<file path="config.mk">
export PLATFORM = asap7
export DESIGN_NAME = rtc_timebase
export DESIGN_NICKNAME = d
export VERILOG_FILES = /design/src/rtl/rtc_timebase.sv
export SDC_FILE = /design/constraint.sdc
export NUM_CORES = 1
export LEC_CHECK = 0
export ABC_AREA = 1
export BUFFER_PORTS_ARGS = -buffer_cell BUFx3_ASAP7_75t_R
export CAP_MARGIN = 10
export CORE_UTILIZATION = 62
export CORNER = WC
export CTS_CLUSTER_DIAMETER = 25
export CTS_CLUSTER_SIZE = 8
export DETAILED_ROUTE_END_ITERATION = 10
export GPL_TIMING_DRIVEN = 0
export PLACE_DENSITY = 0.86
export SLEW_MARGIN = 25
export SYNTH_ARGS = -nofsm -noshare
export SYNTH_HDL_FRONTEND = slang
export SYNTH_SLANG_ARGS = --single-unit
</file>
<file path="constraint.sdc">
# times in ps, capacitances in fF
create_clock -name clk_50m -period 750 [get_ports clk_50m]
set_clock_uncertainty 10 [all_clocks]
set_input_delay 75 -clock clk_50m [delete_from_list [all_inputs] [get_ports clk_50m]]
set_output_delay 75 -clock clk_50m [all_outputs]
set_load 2 [all_outputs]
</file>
<file path="src/rtl/rtc_timebase.sv">
// rtl/rtc_timebase.sv - sub-second tick, PPS pulse, uptime and 24 h time-of-day with load handshake and alarm
module rtc_timebase #(
  parameter int CLK_FREQ  = 50_000_000,
  parameter int TICK_HZ   = 1000,
  parameter int PPS_WIDTH = 1,
  parameter int UPTIME_W  = 32
) (
  input  logic                       clk_50m,
  input  logic                       reset_n,
  input  logic                       enable,
  input  logic                       set_valid,
  output logic                       set_ready,
  input  logic [4:0]                 set_hour,
  input  logic [5:0]                 set_min,
  input  logic [5:0]                 set_sec,
  output logic                       set_err,
  input  logic                       alarm_en,
  input  logic [4:0]                 alarm_hour,
  input  logic [5:0]                 alarm_min,
  input  logic [5:0]                 alarm_sec,
  output logic                       tick,
  output logic                       pps,
  output logic [$clog2(TICK_HZ)-1:0] subsec,
  output logic [4:0]                 hour,
  output logic [5:0]                 minute,
  output logic [5:0]                 second,
  output logic [UPTIME_W-1:0]        uptime,
  output logic                       alarm_hit
);

  localparam int DIV    = CLK_FREQ / TICK_HZ;
  localparam int SUB_W  = $clog2(TICK_HZ);
  localparam int PRE_W  = (DIV > 1) ? $clog2(DIV) : 1;
  localparam int PPS_CW = $clog2(PPS_WIDTH + 1);
  localparam logic [PRE_W-1:0]  PRE_LAST   = PRE_W'(DIV - 1);
  localparam logic [SUB_W-1:0]  SUB_LAST   = SUB_W'(TICK_HZ - 1);
  localparam logic [PPS_CW-1:0] PPS_RELOAD = PPS_CW'(PPS_WIDTH - 1);

  logic [PRE_W-1:0]    pre_q, pre_d;
  logic [SUB_W-1:0]    sub_q, sub_d;
  logic [4:0]          hour_q, hour_d;
  logic [5:0]          min_q, min_d, sec_q, sec_d;
  logic [UPTIME_W-1:0] up_q, up_d;
  logic [PPS_CW-1:0]   pps_cnt_q, pps_cnt_d;
  logic                pps_q, pps_d, tick_q, tick_d;
  logic                ready_q, ready_d, err_q, err_d, hit_q, hit_d;

  logic       accept, set_ok, load, wrap, boundary, alarm_ok;
  logic [4:0] hour_n;
  logic [5:0] min_n, sec_n;

  assign accept   = set_valid & ready_q;
  assign set_ok   = (set_hour <= 5'd23) && (set_min <= 6'd59) && (set_sec <= 6'd59);
  assign load     = accept & set_ok;
  assign wrap     = enable && (pre_q == PRE_LAST);
  assign boundary = wrap && (sub_q == SUB_LAST);
  assign alarm_ok = (alarm_hour <= 5'd23) && (alarm_min <= 6'd59) && (alarm_sec <= 6'd59);

  // Time-of-day one second ahead of the current value, used at each boundary.
  always_comb begin
    sec_n  = sec_q + 6'd1;
    min_n  = min_q;
    hour_n = hour_q;
    if (sec_q == 6'd59) begin
      sec_n = '0;
      min_n = min_q + 6'd1;
      if (min_q == 6'd59) begin
        min_n  = '0;
        hour_n = (hour_q == 5'd23) ? 5'd0 : hour_q + 5'd1;
      end
    end
  end

  always_comb begin
    pre_d     = pre_q;
    sub_d     = sub_q;
    hour_d    = hour_q;
    min_d     = min_q;
    sec_d     = sec_q;
    up_d      = up_q;
    pps_d     = pps_q;
    pps_cnt_d = pps_cnt_q;
    tick_d    = 1'b0;
    err_d     = 1'b0;
    hit_d     = 1'b0;
    ready_d   = 1'b1;

    if (enable) pre_d = wrap ? '0 : pre_q + 1'b1;
    if (wrap) begin
      tick_d = 1'b1;
      sub_d  = (sub_q == SUB_LAST) ? '0 : sub_q + 1'b1;
    end
    if (boundary) begin
      sec_d  = sec_n;
      min_d  = min_n;
      hour_d = hour_n;
      up_d   = up_q + UPTIME_W'(1);
      hit_d  = alarm_en && alarm_ok && !load &&
               ({hour_n, min_n, sec_n} == {alarm_hour, alarm_min, alarm_sec});
    end

    // The width countdown runs on every clock so a pulse finishes even while paused.
    if (boundary && !load) begin
      pps_d     = 1'b1;
      pps_cnt_d = PPS_RELOAD;
    end else if (pps_cnt_q != '0) begin
      pps_cnt_d = pps_cnt_q - 1'b1;
    end else begin
      pps_d = 1'b0;
    end

    // A valid load realigns the second phase and overrides a coincident boundary.
    if (load) begin
      pre_d  = '0;
      sub_d  = '0;
      tick_d = 1'b0;
      hour_d = set_hour;
      min_d  = set_min;
      sec_d  = set_sec;
    end
    if (accept) begin
      ready_d = 1'b0;
      err_d   = !set_ok;
    end
  end

  always_ff @(posedge clk_50m or negedge reset_n) begin
    if (!reset_n) begin
      pre_q     <= '0;
      sub_q     <= '0;
      hour_q    <= '0;
      min_q     <= '0;
      sec_q     <= '0;
      up_q      <= '0;
      pps_cnt_q <= '0;
      pps_q     <= 1'b0;
      tick_q    <= 1'b0;
      ready_q   <= 1'b1;
      err_q     <= 1'b0;
      hit_q     <= 1'b0;
    end else begin
      pre_q     <= pre_d;
      sub_q     <= sub_d;
      hour_q    <= hour_d;
      min_q     <= min_d;
      sec_q     <= sec_d;
      up_q      <= up_d;
      pps_cnt_q <= pps_cnt_d;
      pps_q     <= pps_d;
      tick_q    <= tick_d;
      ready_q   <= ready_d;
      err_q     <= err_d;
      hit_q     <= hit_d;
    end
  end

  assign set_ready = ready_q;
  assign set_err   = err_q;
  assign tick      = tick_q;
  assign pps       = pps_q;
  assign subsec    = sub_q;
  assign hour      = hour_q;
  assign minute    = min_q;
  assign second    = sec_q;
  assign uptime    = up_q;
  assign alarm_hit = hit_q;

endmodule

</file>
<file path="asap7_excerpts/config.mk">
# Excerpt of asap7/config.mk
# A value set with ?= is a default, which the design's own settings replace.
export DONT_USE_CELLS          = *x1p*_ASAP7* *xp*_ASAP7*
export DONT_USE_CELLS          += SDF* ICG*
export MIN_ROUTING_LAYER       ?= M2
export MIN_CLK_ROUTING_LAYER   ?= M4
export MAX_ROUTING_LAYER       ?= M7
</file>
<file path="asap7_excerpts/tech.lef">
# Excerpt of asap7/lef/asap7_tech_1x_201209.lef
LAYER M2
  TYPE ROUTING ;
  DIRECTION HORIZONTAL ;
  WIDTH 0.018 ;
  PITCH 0.045 0.036 ;
END M2
LAYER M3
  TYPE ROUTING ;
  DIRECTION VERTICAL ;
  PITCH 0.036 ;
  WIDTH 0.018 ;
END M3
LAYER M4
  TYPE ROUTING ;
  DIRECTION HORIZONTAL ;
  PITCH 0.048 ;
  WIDTH 0.024 ;
END M4
LAYER M5
  TYPE ROUTING ;
  DIRECTION VERTICAL ;
  PITCH 0.048 ;
  WIDTH 0.024 ;
END M5
LAYER M6
  TYPE ROUTING ;
  DIRECTION HORIZONTAL ;
  PITCH 0.064 ;
  WIDTH 0.032 ;
END M6
LAYER M7
  TYPE ROUTING ;
  DIRECTION VERTICAL ;
  PITCH 0.064 ;
  WIDTH 0.032 ;
  TYPE ROUTING ;
  DIRECTION VERTICAL ;
END M7
# Excerpt of asap7/lef/asap7sc7p5t_28_R_1x_220121a.lef
SITE asap7sc7p5t
  CLASS CORE ;
  SIZE 0.054 BY 0.270 ;
END asap7sc7p5t
</file>
<file path="asap7_excerpts/setRC.tcl">
# Excerpt of asap7/setRC.tcl
# Resistance in kohm and capacitance in fF, per um of wire. Final timing uses extracted values instead.
set_layer_rc -layer M2 -resistance 4.62311E-02 -capacitance 1.84542E-01
set_layer_rc -layer M3 -resistance 3.63251E-02 -capacitance 1.53955E-01
set_layer_rc -layer M4 -resistance 2.03083E-02 -capacitance 1.89434E-01
set_layer_rc -layer M5 -resistance 1.93005E-02 -capacitance 1.71593E-01
set_layer_rc -layer M6 -resistance 1.18619E-02 -capacitance 1.76146E-01
set_layer_rc -layer M7 -resistance 1.25311E-02 -capacitance 1.47030E-01
set_wire_rc -signal -resistance 3.23151E-02 -capacitance 1.73323E-01
set_wire_rc -clock -resistance 5.13971E-02 -capacitance 1.44549E-01
</file>
<file path="asap7_excerpts/cells.lib">
/* Excerpt of the cell library that the flow read, with its values unchanged. Cells: for some kinds
   of gate, the type with the most instances after synthesis of run 1. It also covers part of the
   worst setup path after synthesis of run 1. Delay tables are given for some arcs of that path.
   Units and nominal conditions, the same in each file, are given once. Other cells, attributes and
   tables are omitted. */
/* asap7/lib/NLDM/asap7sc7p5t_INVBUF_RVT_SS_nldm_220122.lib.gz */
library (asap7sc7p5t_INVBUF_RVT_SS_nldm_211120) {
  delay_model : table_lookup;
  capacitive_load_unit (1,ff);
  leakage_power_unit : "1pW";
  time_unit : "1ps";
  voltage_unit : "1V";
  nom_temperature : 100;
  nom_voltage : 0.63;
  operating_conditions (PVT_0P63V_100C) {
    process : 1;
    temperature : 100;
    voltage : 0.63;
  }
  cell (INVx1_ASAP7_75t_R) {
    area : 0.04374;
    leakage_power () {
      value : 707.158;
    }
    pin (Y) {
      direction : output;
      function : "!A";
      max_capacitance : 46.08;
    }
    pin (A) {
      direction : input;
      capacitance : 0.578766;
      rise_capacitance : 0.578766;
      fall_capacitance : 0.578112;
    }
  }
}
/* asap7/lib/NLDM/asap7sc7p5t_SEQ_RVT_SS_nldm_220123.lib */
library (asap7sc7p5t_SEQ_RVT_SS_nldm_220123) {
  lu_table_template (delay_template_7x7) {
    variable_1 : input_net_transition;
    variable_2 : total_output_net_capacitance;
  }
  cell (DFFASRHQNx1_ASAP7_75t_R) {
    area : 0.37908;
    leakage_power () {
      value : 4004.39;
    }
    pin (QN) {
      direction : output;
      function : "IQN";
      max_capacitance : 46.08;
      timing () {
        related_pin : "CLK";
        timing_sense : non_unate;
        timing_type : rising_edge;
        cell_fall (delay_template_7x7) {
          index_1 ("5, 10, 20, 40, 80, 160, 320");
          index_2 ("0.72, 1.44, 2.88, 5.76, 11.52, 23.04, 46.08");
          values ( \
            "80.3453, 89.6984, 103.894, 124.444, 157.11, 215.258, 327.35", \
            "82.1774, 91.5516, 105.75, 126.286, 158.988, 217.08, 329.112", \
            "85.879, 95.2297, 109.433, 129.978, 162.66, 220.817, 332.963", \
            "92.7843, 102.134, 116.347, 136.878, 169.595, 227.733, 339.94", \
            "103.8, 113.186, 127.4, 147.952, 180.674, 238.76, 350.848", \
            "119.48, 128.851, 143.06, 163.615, 196.357, 254.443, 366.515", \
            "141.763, 151.05, 165.217, 185.76, 218.484, 276.574, 388.898" \
          );
        }
      }
    }
    pin (CLK) {
      direction : input;
      capacitance : 0.433982;
      rise_capacitance : 0.433982;
      fall_capacitance : 0.433396;
    }
    pin (D) {
      direction : input;
      capacitance : 0.527811;
      rise_capacitance : 0.527811;
      fall_capacitance : 0.521693;
    }
    pin (RESETN) {
      direction : input;
      capacitance : 0.704025;
      rise_capacitance : 0.704025;
      fall_capacitance : 0.701066;
    }
    pin (SETN) {
      direction : input;
      capacitance : 1.02641;
      rise_capacitance : 1.02641;
      fall_capacitance : 1.0259;
    }
    ff (IQN,IQNN) {
      clear : "!SETN";
      clocked_on : "CLK";
      next_state : "!D";
      preset : "!RESETN";
    }
  }
}
/* asap7/lib/NLDM/asap7sc7p5t_SIMPLE_RVT_SS_nldm_211120.lib.gz */
library (asap7sc7p5t_SIMPLE_RVT_SS_nldm_211120) {
  lu_table_template (delay_template_7x7_x1) {
    variable_1 : input_net_transition;
    variable_2 : total_output_net_capacitance;
  }
  cell (NAND2x1_ASAP7_75t_R) {
    area : 0.08748;
    leakage_power () {
      value : 1019.9;
    }
    pin (Y) {
      direction : output;
      function : "(!A) + (!B)";
      max_capacitance : 46.08;
    }
    pin (A) {
      direction : input;
      capacitance : 0.924899;
      rise_capacitance : 0.924899;
      fall_capacitance : 0.89242;
    }
    pin (B) {
      direction : input;
      capacitance : 0.924444;
      rise_capacitance : 0.924352;
      fall_capacitance : 0.924444;
    }
  }
  cell (NAND2x2_ASAP7_75t_R) {
    area : 0.1458;
    pin (Y) {
      direction : output;
      function : "(!A) + (!B)";
      max_capacitance : 92.16;
      timing () {
        related_pin : "B";
        timing_sense : negative_unate;
        timing_type : combinational;
        cell_fall (delay_template_7x7_x1) {
          index_1 ("5, 10, 20, 40, 80, 160, 320");
          index_2 ("1.44, 2.88, 5.76, 11.52, 23.04, 46.08, 92.16");
          values ( \
            "9.21725, 12.5291, 18.8597, 31.5327, 56.8302, 107.383, 208.435", \
            "10.9259, 14.2181, 20.6181, 33.2933, 58.5774, 109.14, 210.276", \
            "13.8464, 17.4987, 23.9014, 36.5206, 61.8647, 112.314, 213.24", \
            "17.7914, 22.8616, 30.7435, 43.6297, 68.6859, 118.899, 220.046", \
            "22.7876, 29.7979, 40.5806, 56.8389, 82.6323, 133.082, 233.875", \
            "28.6457, 38.2814, 53.3869, 76.0284, 109.18, 160.204, 261.808", \
            "35.0724, 48.1338, 69.0959, 100.11, 145.149, 214.26, 319.426" \
          );
        }
      }
    }
    pin (A) {
      direction : input;
      capacitance : 1.79122;
      rise_capacitance : 1.79122;
      fall_capacitance : 1.73033;
    }
    pin (B) {
      direction : input;
      capacitance : 1.91095;
      rise_capacitance : 1.91095;
      fall_capacitance : 1.90864;
    }
  }
  cell (NOR2x1_ASAP7_75t_R) {
    area : 0.08748;
    leakage_power () {
      value : 1352.53;
    }
    pin (Y) {
      direction : output;
      function : "(!A * !B)";
      max_capacitance : 46.08;
      timing () {
        related_pin : "A";
        timing_sense : negative_unate;
        timing_type : combinational;
        cell_rise (delay_template_7x7_x1) {
          index_1 ("5, 10, 20, 40, 80, 160, 320");
          index_2 ("0.72, 1.44, 2.88, 5.76, 11.52, 23.04, 46.08");
          values ( \
            "13.9447, 18.5948, 27.7935, 46.1048, 82.6606, 155.765, 301.882", \
            "15.5768, 20.2614, 29.4979, 47.8339, 84.4189, 157.523, 303.64", \
            "18.4022, 23.1218, 32.4145, 50.7577, 87.365, 160.451, 306.575", \
            "22.2957, 27.9085, 37.6717, 56.067, 92.5607, 165.852, 312.005", \
            "26.8562, 33.9783, 45.6601, 66.0198, 102.768, 176.001, 321.897", \
            "31.4828, 40.9986, 56.349, 81.5461, 122.905, 196.282, 341.894", \
            "34.6355, 47.5962, 68.7047, 101.421, 152.659, 235.855, 382.04" \
          );
        }
      }
    }
    pin (A) {
      direction : input;
      capacitance : 0.940205;
      rise_capacitance : 0.913092;
      fall_capacitance : 0.940205;
    }
    pin (B) {
      direction : input;
      capacitance : 0.955654;
      rise_capacitance : 0.955654;
      fall_capacitance : 0.953931;
    }
  }
}
</file>
# After elaboration in Yosys (flattened, before gate mapping)
# Index checks and enable logic that the tools add are counted.
totals:
  input_bits: 39
  word_cells: 76
  output_inout_bits: 64
  ff_bits: 81
op_classes:
  order_cmp: 6
  n_addsub: 7
  eq_ne: 7
  n_reduce_logical: 15
  mux: 27
  bitwise: 2
ops:
  columns: ["operator", "n"]
  rows:
  - ["$mux W16", 3]
  - ["$mux W6", 7]
  - ["$add A32 B1 Y32 const B", 1]
  - ["$mux W10", 3]
  - ["$mux W5", 5]
  - ["$le A6 B6 Y1 const B", 4]
  - ["$eq A17 B17 Y1", 1]
  - ["$add A16 B1 Y16 const B", 1]
  - ["$eq A16 B16 Y1 const B", 1]
  - ["$add A6 B1 Y6 const B", 2]
  - ["$eq A6 B6 Y1 const B", 2]
  - ["$add A10 B1 Y10 const B", 1]
  - ["$eq A10 B10 Y1 const B", 1]
  - ["$le A5 B5 Y1 const B", 2]
  - ["$logic_and A1 B1 Y1", 10]
  - ["$mux W1", 9]
  - ["$reduce_bool A2 Y1", 3]
  - ["$add A5 B1 Y5 const B", 1]
  - ["$eq A5 B5 Y1 const B", 1]
  - ["$and A1 B1 Y1", 2]
  - ["$logic_not A1 Y1", 2]
  - ["$ne A2 B1 Y1 const B", 1]
  - ["$sub A1 B1 Y1 const B", 1]

# Longest topological paths before layout
# Gate-level depths: netlist of run 1.
logic_depth:
  depth_word: 8
  mapped_depth: 12
  depth_no_buf: 11

# Worst setup path before layout of run 1
# No wires, ideal clock.
synth_path:
  kind: "reg2reg"
  start: "register pre_q[0]"
  end: "register up_q[18] (netlist: uptime[18])"
  n_path_buf: 0
  path_stages_with_launch: 10
  synth_period_minus_slack_ps: 483.9
  slack_ps: 266.1
  t_required_ps: 705.7
  arrival_time_ps: 439.6
  cell_sequence: "DFFASRHQNx1 NOR2x1 AND3x4 NAND3x1 NOR2x1 NAND2x2 NOR2x1 NAND2x1 OR3x1 XOR2x2"
synth_via:
  elab_chain_cells: 3
synth_lines:
  columns: ["item", "line_no", "rtl"]
  rows:
  - ["start, declared", "39", "logic [PRE_W-1:0] pre_q, pre_d;"]
  - ["start signal, assigned", "142", "pre_q <= pre_d;"]
  - ["$eq A16 B16 Y1", "55", "assign wrap = enable && (pre_q == PRE_LAST);"]
  - ["$logic_and A1 B1 Y1", "55", null]
  - ["$logic_and A1 B1 Y1", "56", "assign boundary = wrap && (sub_q == SUB_LAST);"]
  - ["end signal, assigned", "147", "up_q <= up_d;"]
  - ["end, declared", "43", "logic [UPTIME_W-1:0] up_q, up_d;"]
# Every way passes these cells.
# A chain may end at the register's enable or synchronous reset.

# Worst setup path in the final report of run 1
layout_path:
  start: "register pre_q[10]"
  end: "register hour_q[1] (netlist: hour[1])"
layout_via:
  elab_chain_cells: 4
layout_lines:
  columns: ["item", "line_no", "rtl"]
  rows:
  - ["$eq A16 B16 Y1", "55", null]
  - ["$logic_and A1 B1 Y1", "55", null]
  - ["$logic_and A1 B1 Y1", "56", null]
  - ["$reduce_bool A2 Y1 (no source line)", null, null]
  - ["end signal, assigned", "144", "hour_q <= hour_d;"]
  - ["end, declared", "41", "logic [4:0] hour_q, hour_d;"]
# Every way passes these cells.

# Use of the excerpt's cells after synthesis of run 1
synth_cell_usage:
  columns: ["cell_type", "n", "total_area_um2"]
  rows:
  - ["INVx1", 104, 4.549]
  - ["DFFASRHQNx1", 80, 30.326]
  - ["NOR2x1", 64, 5.599]
  - ["NAND2x1", 54, 4.724]
  - ["NAND2x2", 6, 0.875]
  - ["types not in the excerpt (38)", 308, 35.284]
  - ["total", 616, 81.356]

# Slew, load and delay along the worst setup path after synthesis of run 1
# No wires, ideal clock.
synth_launch:
  kind: "reg2reg"
  launch_clock_arrival_ps: 0.0
synth_path_arcs:
  columns: ["cell_type", "pins", "edges", "input_slew_ps", "load_cap_fF", "arc_delay_ps"]
  rows:
  - ["DFFASRHQNx1", "CLK -> QN", "rise -> fall", 0.0, 3.04, 103.2]
  - ["NOR2x1", "A -> Y", "fall -> rise", 61.6, 1.93, 34.9]
  - ["AND3x4", "A -> Y", "rise -> rise", 43.3, 5.55, 53.9]
  - ["NAND3x1", "A -> Y", "rise -> fall", 32.1, 0.95, 17.8]
  - ["NOR2x1", "B -> Y", "fall -> rise", 21.4, 3.56, 35.4]
  - ["NAND2x2", "B -> Y", "rise -> fall", 57.3, 3.84, 28.9]
  - ["NOR2x1", "B -> Y", "fall -> rise", 33.2, 3.12, 36.3]
  - ["NAND2x1", "B -> Y", "rise -> fall", 53.5, 2.46, 31.3]
  - ["OR3x1", "A -> Y", "fall -> fall", 36.5, 0.85, 48.8]
  - ["XOR2x2", "A -> Y", "fall -> rise", 21.3, 0.53, 49.1]
synth_path_end:
  arrival_time_ps: 439.6
  t_required_ps: 705.7
  slack_ps: 266.1

==> results.md, run 1 <==
- Main synth FF type: DFFASRHQNx1
- Cells after Synth: 616
- WL per Instance: 1.88 um
- RSZ-0062 raised after global routing: false
- Clk Latency, worst-skew pair: 96 ps
- Via count: 6230
- Worst IR Drop VDD: 929 uV
- Slew Limit Fails: 0
- Core Area: 129 um^2
- Min cycle time layout: 558 ps
- CTS-repair resized insts: 0
- Worst min path class: in2reg
- Synth area leaders: DFFASRHQNx1 37%, NOR2x1 6.9%, NAND2x1 5.8%
- Post-detail-place hpwl: 1.35 mm
- Largest net degree at the start of global routing: 29
- Largest stage delay on the critical path: 123 ps
- CP dominant cell by count: NOR2x1
- Synthesized flop and latch total: 80
- Setup CP Type: reg2reg
- Setup repair bufs after CTS: 0
- Mapped Avg Cell Area: 0.132 um^2
- Share of layout cells above drive strength 1: 31.3%
- Share of the synthesized area in the top cell type: 37.3%
- Vias in the first global route: 5864
- CP cell instances: INVx2 > NOR2x1 > NAND2x1 > NOR2x1 > NAND3x2 > NOR2x2 > NOR2x1 > BUFx2 > AO221x1
- Clock sinks: 80
- Die Span Y: 13.5 um
- Clock slew at reported path FFs: 39 ps
- Die area: 181 um^2
- Total GRT Usage: 11.9%
- Maximum Capacitance Violations: 0
- Tcrit/Tclk final: 74.4%
- DP Cell Count: 882
- Pwr dens: 2150 nW/um^2
- Clock buffer depth: 2
- Worst setup SP type: register
- Gpl congestion: 0.584
- Initial Util: 63.0%
- Total gr overflow: 0
- Final hold viol count: 0
- Status: finished clean
- Buf+Inv Stages, Crit Path: 2
- # rows: 42
- DRT Pass-1 Iters: 4
- Asr flop ratio synth: 100%
- Cell Area, Synth: 81.4 um^2
- Area of placed instances: 96.8 um^2
- Synth cell types: 43
- Via/cell ratio: 6.86
- Final nets: 858
- Area delta synth->final: 21.9%
- DRC viols: 0
- First-pass GRT wire length: 2.76 mm
- I/O Buffers: 101
- Root buffer cell: BUFx4
- Final wirelength: 1.70 mm
- Synth area leader: DFFASRHQNx1
- Worst-path fanout max: 10
- Num ports: 103
- Die width: 13.5 um
- Critical Path RT: 807 ps
- Register area share after synthesis: 37.3%
- Commonest non-fill, non-tap cell in the layout: INVx1
- Synthesis Warnings: 1
- CTS Hold Bufs: 10
- CTS buffer count: 9
- Crit path DAT: 615 ps
- Drt first-iter violations: 104
- Antenna Cells: 0
- Most frequent cells in the layout: 104 x INVx1, 102 x BUFx3, 80 x DFFASRHQNx1, 80 x TIEHIx1, 64 x NOR2x1
- F_max: 1790 MHz
- Setup_tns: 0 ps
- CTS H-Tree Depth: 3
- CTS tree: done
- Crit path capture type: register
- Slowest-stage cell, CP: DFFASRHQNx1
- Post-DRT Antenna Nets: 0
- LEAKAGE: 1.09 uW
- Slew at the pin with the worst max-slew slack: 191 ps
- Setup-failing EPs final: 0
- Final instance area: 99.2 um^2
- Worst relative slew slack: 40.4%
- Non-filler cells, final: 908
- CP delay by family, top: simple AND/OR/NAND/NOR gates
## sequential cells by signal, summed over array words and instances (netlist names)
register   flops
subsec        10
pre_q         16
second         6
minute         6
tick           1
uptime        32
set_ready      1
set_err        1
alarm_hit      1
pps            1
hour           5
## cell usage after synthesis (3+ instances only)
cell type and count:
BUFx2 8, AND4x1 9, AO22x1 5, NOR3x1 12, NAND2x1 54, AOI211x1 3
NAND2x2 6, NOR2x1 64, OA21x2 17, NOR2x2 3, AO221x1 13, AO21x1 24
NAND3x1 17, XNOR2x2 5, DFFASRHQNx1 80, XOR2x2 28, INVx2 10, INVx1 104
OAI21x1 19, AND3x1 38, BUFx6f 5, OR3x1 10, AOI21x1 23, OR4x1 4
AND2x2 33
## worst reg2reg max path, stage delays in order, from the launching register on
cell and delay (ps):
DFFASRHQNx1 123, INVx2 34, NOR2x1 24, NAND2x1 25, NOR2x1 30, NAND3x2 47
NOR2x2 41, NOR2x1 62, BUFx2 78, AO221x1 57
## per-layer routing
layer | wire length, um | vias up | GRT usage (%)
M1 | - | 2312 | -
M5 | 81 | 0 | 4.57
M3 | 870 | 503 | 25.3
M2 | 565 | 3303 | 26.3
M7 | 0 | - | 0
M6 | 0 | 0 | 0
M4 | 186 | 112 | 1.95
## through the flow
step	setup WS [ps]	power (uW)	hold WS (ps)	utilization (%)
floorplan	266	133	22.2	-
global placement	212	151	76.3	74.4
detailed placement	205	153	78.6	74.9
CTS	200	214	2.96	76.7
global route	179	221	2.69	76.7
finish	192	214	5.94	76.7
## cell type report
| cell class | count | area (um^2) |
|---|---|---|
| Buffer | 17 | 1.72 |
| Clock buffer | 11 | 1.17 |
| Clock inverter | 5 | 0.496 |
| Fill cell | 683 | 30.0 |
| Inverter | 117 | 5.39 |
| Multi-Input combinational cell | 401 | 43.9 |
| Sequential cell | 80 | 30.3 |
| Tap cell | 84 | 2.45 |
| Tie cell | 80 | 3.50 |
| Timing Repair Buffer | 113 | 10.2 |
## kinds of logic (layout without fill, tap and decap cells)
group	Yosys count	in the layout	share of synthesized area, %
XOR/XNOR	33	33	6.51
other	1	80	0.0538
AO/OA/AOI/OAI	111	111	15.7
flip-flops	80	80	37.3
buffers and inverters	134	263	8.75
AND/OR/NAND/NOR	257	257	31.7
## power breakdown
part           internal, uW  switching, uW
Clock                  24.7           37.1
Combinational          31.9           40.0
Sequential             73.8           4.92
## final timing paths
kind                            start         end  slack (ps)  depth (start not counted)
setup / recovery            pre_q[10]     hour[1]         192                          9
hold reg to reg            uptime[30]  uptime[30]          79                          1
min in group asynchronous     reset_n  uptime[11]           9                          3
hold / removal                 enable   pre_q[12]           6                          3
max in group asynchronous     reset_n    pre_q[0]         625                          3
setup reg to reg            pre_q[10]     hour[1]         192                          9
No activity file was read; power rests on OpenSTA's default activity.
==> run 2: changes to the inputs <==
CORE_UTILIZATION = 52   (was 62)
PLACE_DENSITY = 0.78   (was 0.86)
clock period = 470 ps   (was 750 ps; I/O delays follow)
==> run 2 against run 1 <==
- the run now ends with setup timing unresolved
- setup slack lost 200 ps
- worst hold slack lost 0.24 ps
- non-clock buffer count grew 78
- die area grew 16%
- count of clock-buffer cells in the layout shrank 1
- sequential power grew 58%
- power grew 66%
- via count grew 2.8%
- critical endpoint is now alarm_hit
- largest cell class unchanged
- highest routed layer unchanged
==> results.md, run 2 (same netlist as run 1, synthesis figures left out) <==
- Status: finished, violations left
- Failing checks: setup timing
- Total gr overflow: 0
- CTS tree: done
- Gpl congestion: 0.579
- Setup_tns: -7.11 ps
- Die Span Y: 14.5 um
- Worst relative slew slack: 54.4%
- Total GRT Usage: 10.6%
- Slowest-stage cell, CP: DFFASRHQNx1
- WL per Instance: 1.82 um
- Die width: 14.5 um
- Vias in the first global route: 6099
- Largest net degree at the start of global routing: 39
- Clock slew at reported path FFs: 43 ps
- Clock buffer depth: 2
- DRT Pass-1 Iters: 4
- Total Power: 353 uW
- Final critical-path setup slack: -7.11 ps
- Worst min path class: in2reg
- Final hold viol count: 0
- Setup-failing EPs final: 1
- Layout Utilization: 69.1%
- Final nets: 936
- Root buffer cell: BUFx4
- Critical Path RT: 551 ps
- Antenna Cells: 0
- Slew at the pin with the worst max-slew slack: 146 ps
- # rows: 46
- Post-detail-place hpwl: 1.36 mm
- Max FFs per register: 32
- RSZ-0062 raised after global routing: true
- Slew Limit Fails: 0
- Pwr dens: 3300 nW/um^2
- Tcrit/Tclk final: 102%
- Final wirelength: 1.81 mm
- I/O Buffers: 101
- First-pass GRT wire length: 2.88 mm
- CTS buffer count: 9
- Die area: 210 um^2
- Min cycle time layout: 477 ps
- Maximum Capacitance Violations: 0
- Worst setup SP type: register
- Num ports: 103
- Clk Latency, worst-skew pair: 97 ps
- Via count: 6405
- Post-DRT Antenna Nets: 0
- Crit path capture type: register
- DRC viols: 0
- CTS H-Tree Depth: 3
- Worst-path fanout max: 7
- Worst IR Drop VDD: 1450 uV
- Most frequent cells in the layout: 109 x BUFx3, 100 x INVx1, 83 x BUFx2
- Setup CP Type: reg2reg
- Via/cell ratio: 6.44
- Crit path DAT: 559 ps
- CP cell instances: INVx2 > NOR2x1 > NAND3x1 > NOR2x2 > BUFx6f > AOI21x1 > OAI21x1 > NAND2x1 > NOR2x1 > NAND3x1 > NOR3x1
- Commonest non-fill, non-tap cell in the layout: BUFx3
- Initial Util: 52.5%
- F_max: 2100 MHz
- Clock sinks: 80
- LEAKAGE: 1.25 uW
- Share of layout cells above drive strength 1: 39.5%
- Core Area: 155 um^2
- Largest stage delay on the critical path: 108 ps
- Area delta synth->final: 31.6%
- Drt first-iter violations: 169
-- run 2: cell count changes in the layout (fill, tap and decap cells not counted), sizes merged --
cell     previous run  this run
CKINVDC             0         2
INV               122       121
BUF               141       218
-- run 2: cell type report --
class	instances	area [um^2]
fillers	790	47.9
multi-input cells	401	44.8
flip-flops and latches	80	30.3
repair buffers	191	16.3
inverters	117	5.47
tie cells	80	3.50
well taps	92	2.68
plain buffers	17	1.82
clock buffers	10	1.12
clock inverters	6	1.01
-- run 2: path summary, 6_finish.rpt --
kind / from / to / slack [ps] / depth (start not counted)
worst max-delay path: minute[2] / alarm_hit / -7 / 11
worst min-delay path: alarm_min[2] / alarm_hit / 6 / 5
worst max register to register: minute[2] / alarm_hit / -7 / 11
worst min register to register: uptime[30] / uptime[30] / 77 / 1
max in group asynchronous: reset_n / minute[2] / 342 / 5
min in group asynchronous: reset_n / uptime[19] / 25 / 5
-- run 2: critical path: cells and delay by family (launching register included) --
family | cells | cell delay [ps]
AOI/OAI and AO/OA | 2 | 51
buffers and inverters | 2 | 79
DFF | 1 | 108
and+or+nand+nor | 7 | 222
-- run 2: power breakdown --
| group | internal, uW | switching, uW |
|---|---|---|
| Combinational | 57.2 | 68.1 |
| Clock | 40.4 | 62.0 |
| Sequential | 118 | 6.74 |
| Total | 215 | 137 |
-- run 2: repair_timing --
action | 4_1_cts | 5_1_grt
setup buffers | 37 | 19
endpoints found under the setup margin | 51 | 30
cloned | 0 | 1
hold endpoints to repair | 72 | 0
resized for setup | 10 | 13
hold buffers | 31 | 0
pin swaps | 10 | 16
-- run 2: per-stage QoR --
step                instances  hold slack, ps  area [um^2]  setup WS (ps)
floorplan                 695           -5.84         85.1          -5.37
global placement          888            54.2         96.6          -46.7
detailed placement        890            52.0         97.2          -58.5
CTS                       974            2.66          105         -0.640
global route              994            1.55          107          -15.5
finish                    994            5.71          107          -7.11
-- run 2: layer usage --
layer	routed length, um	global-route usage [%]	up-vias
M7	0	0	-
M6	0	0	0
M5	75	3.74	0
M4	151	1.96	89
M3	926	22.3	373
M2	651	23.4	3476
M1	-	-	2467
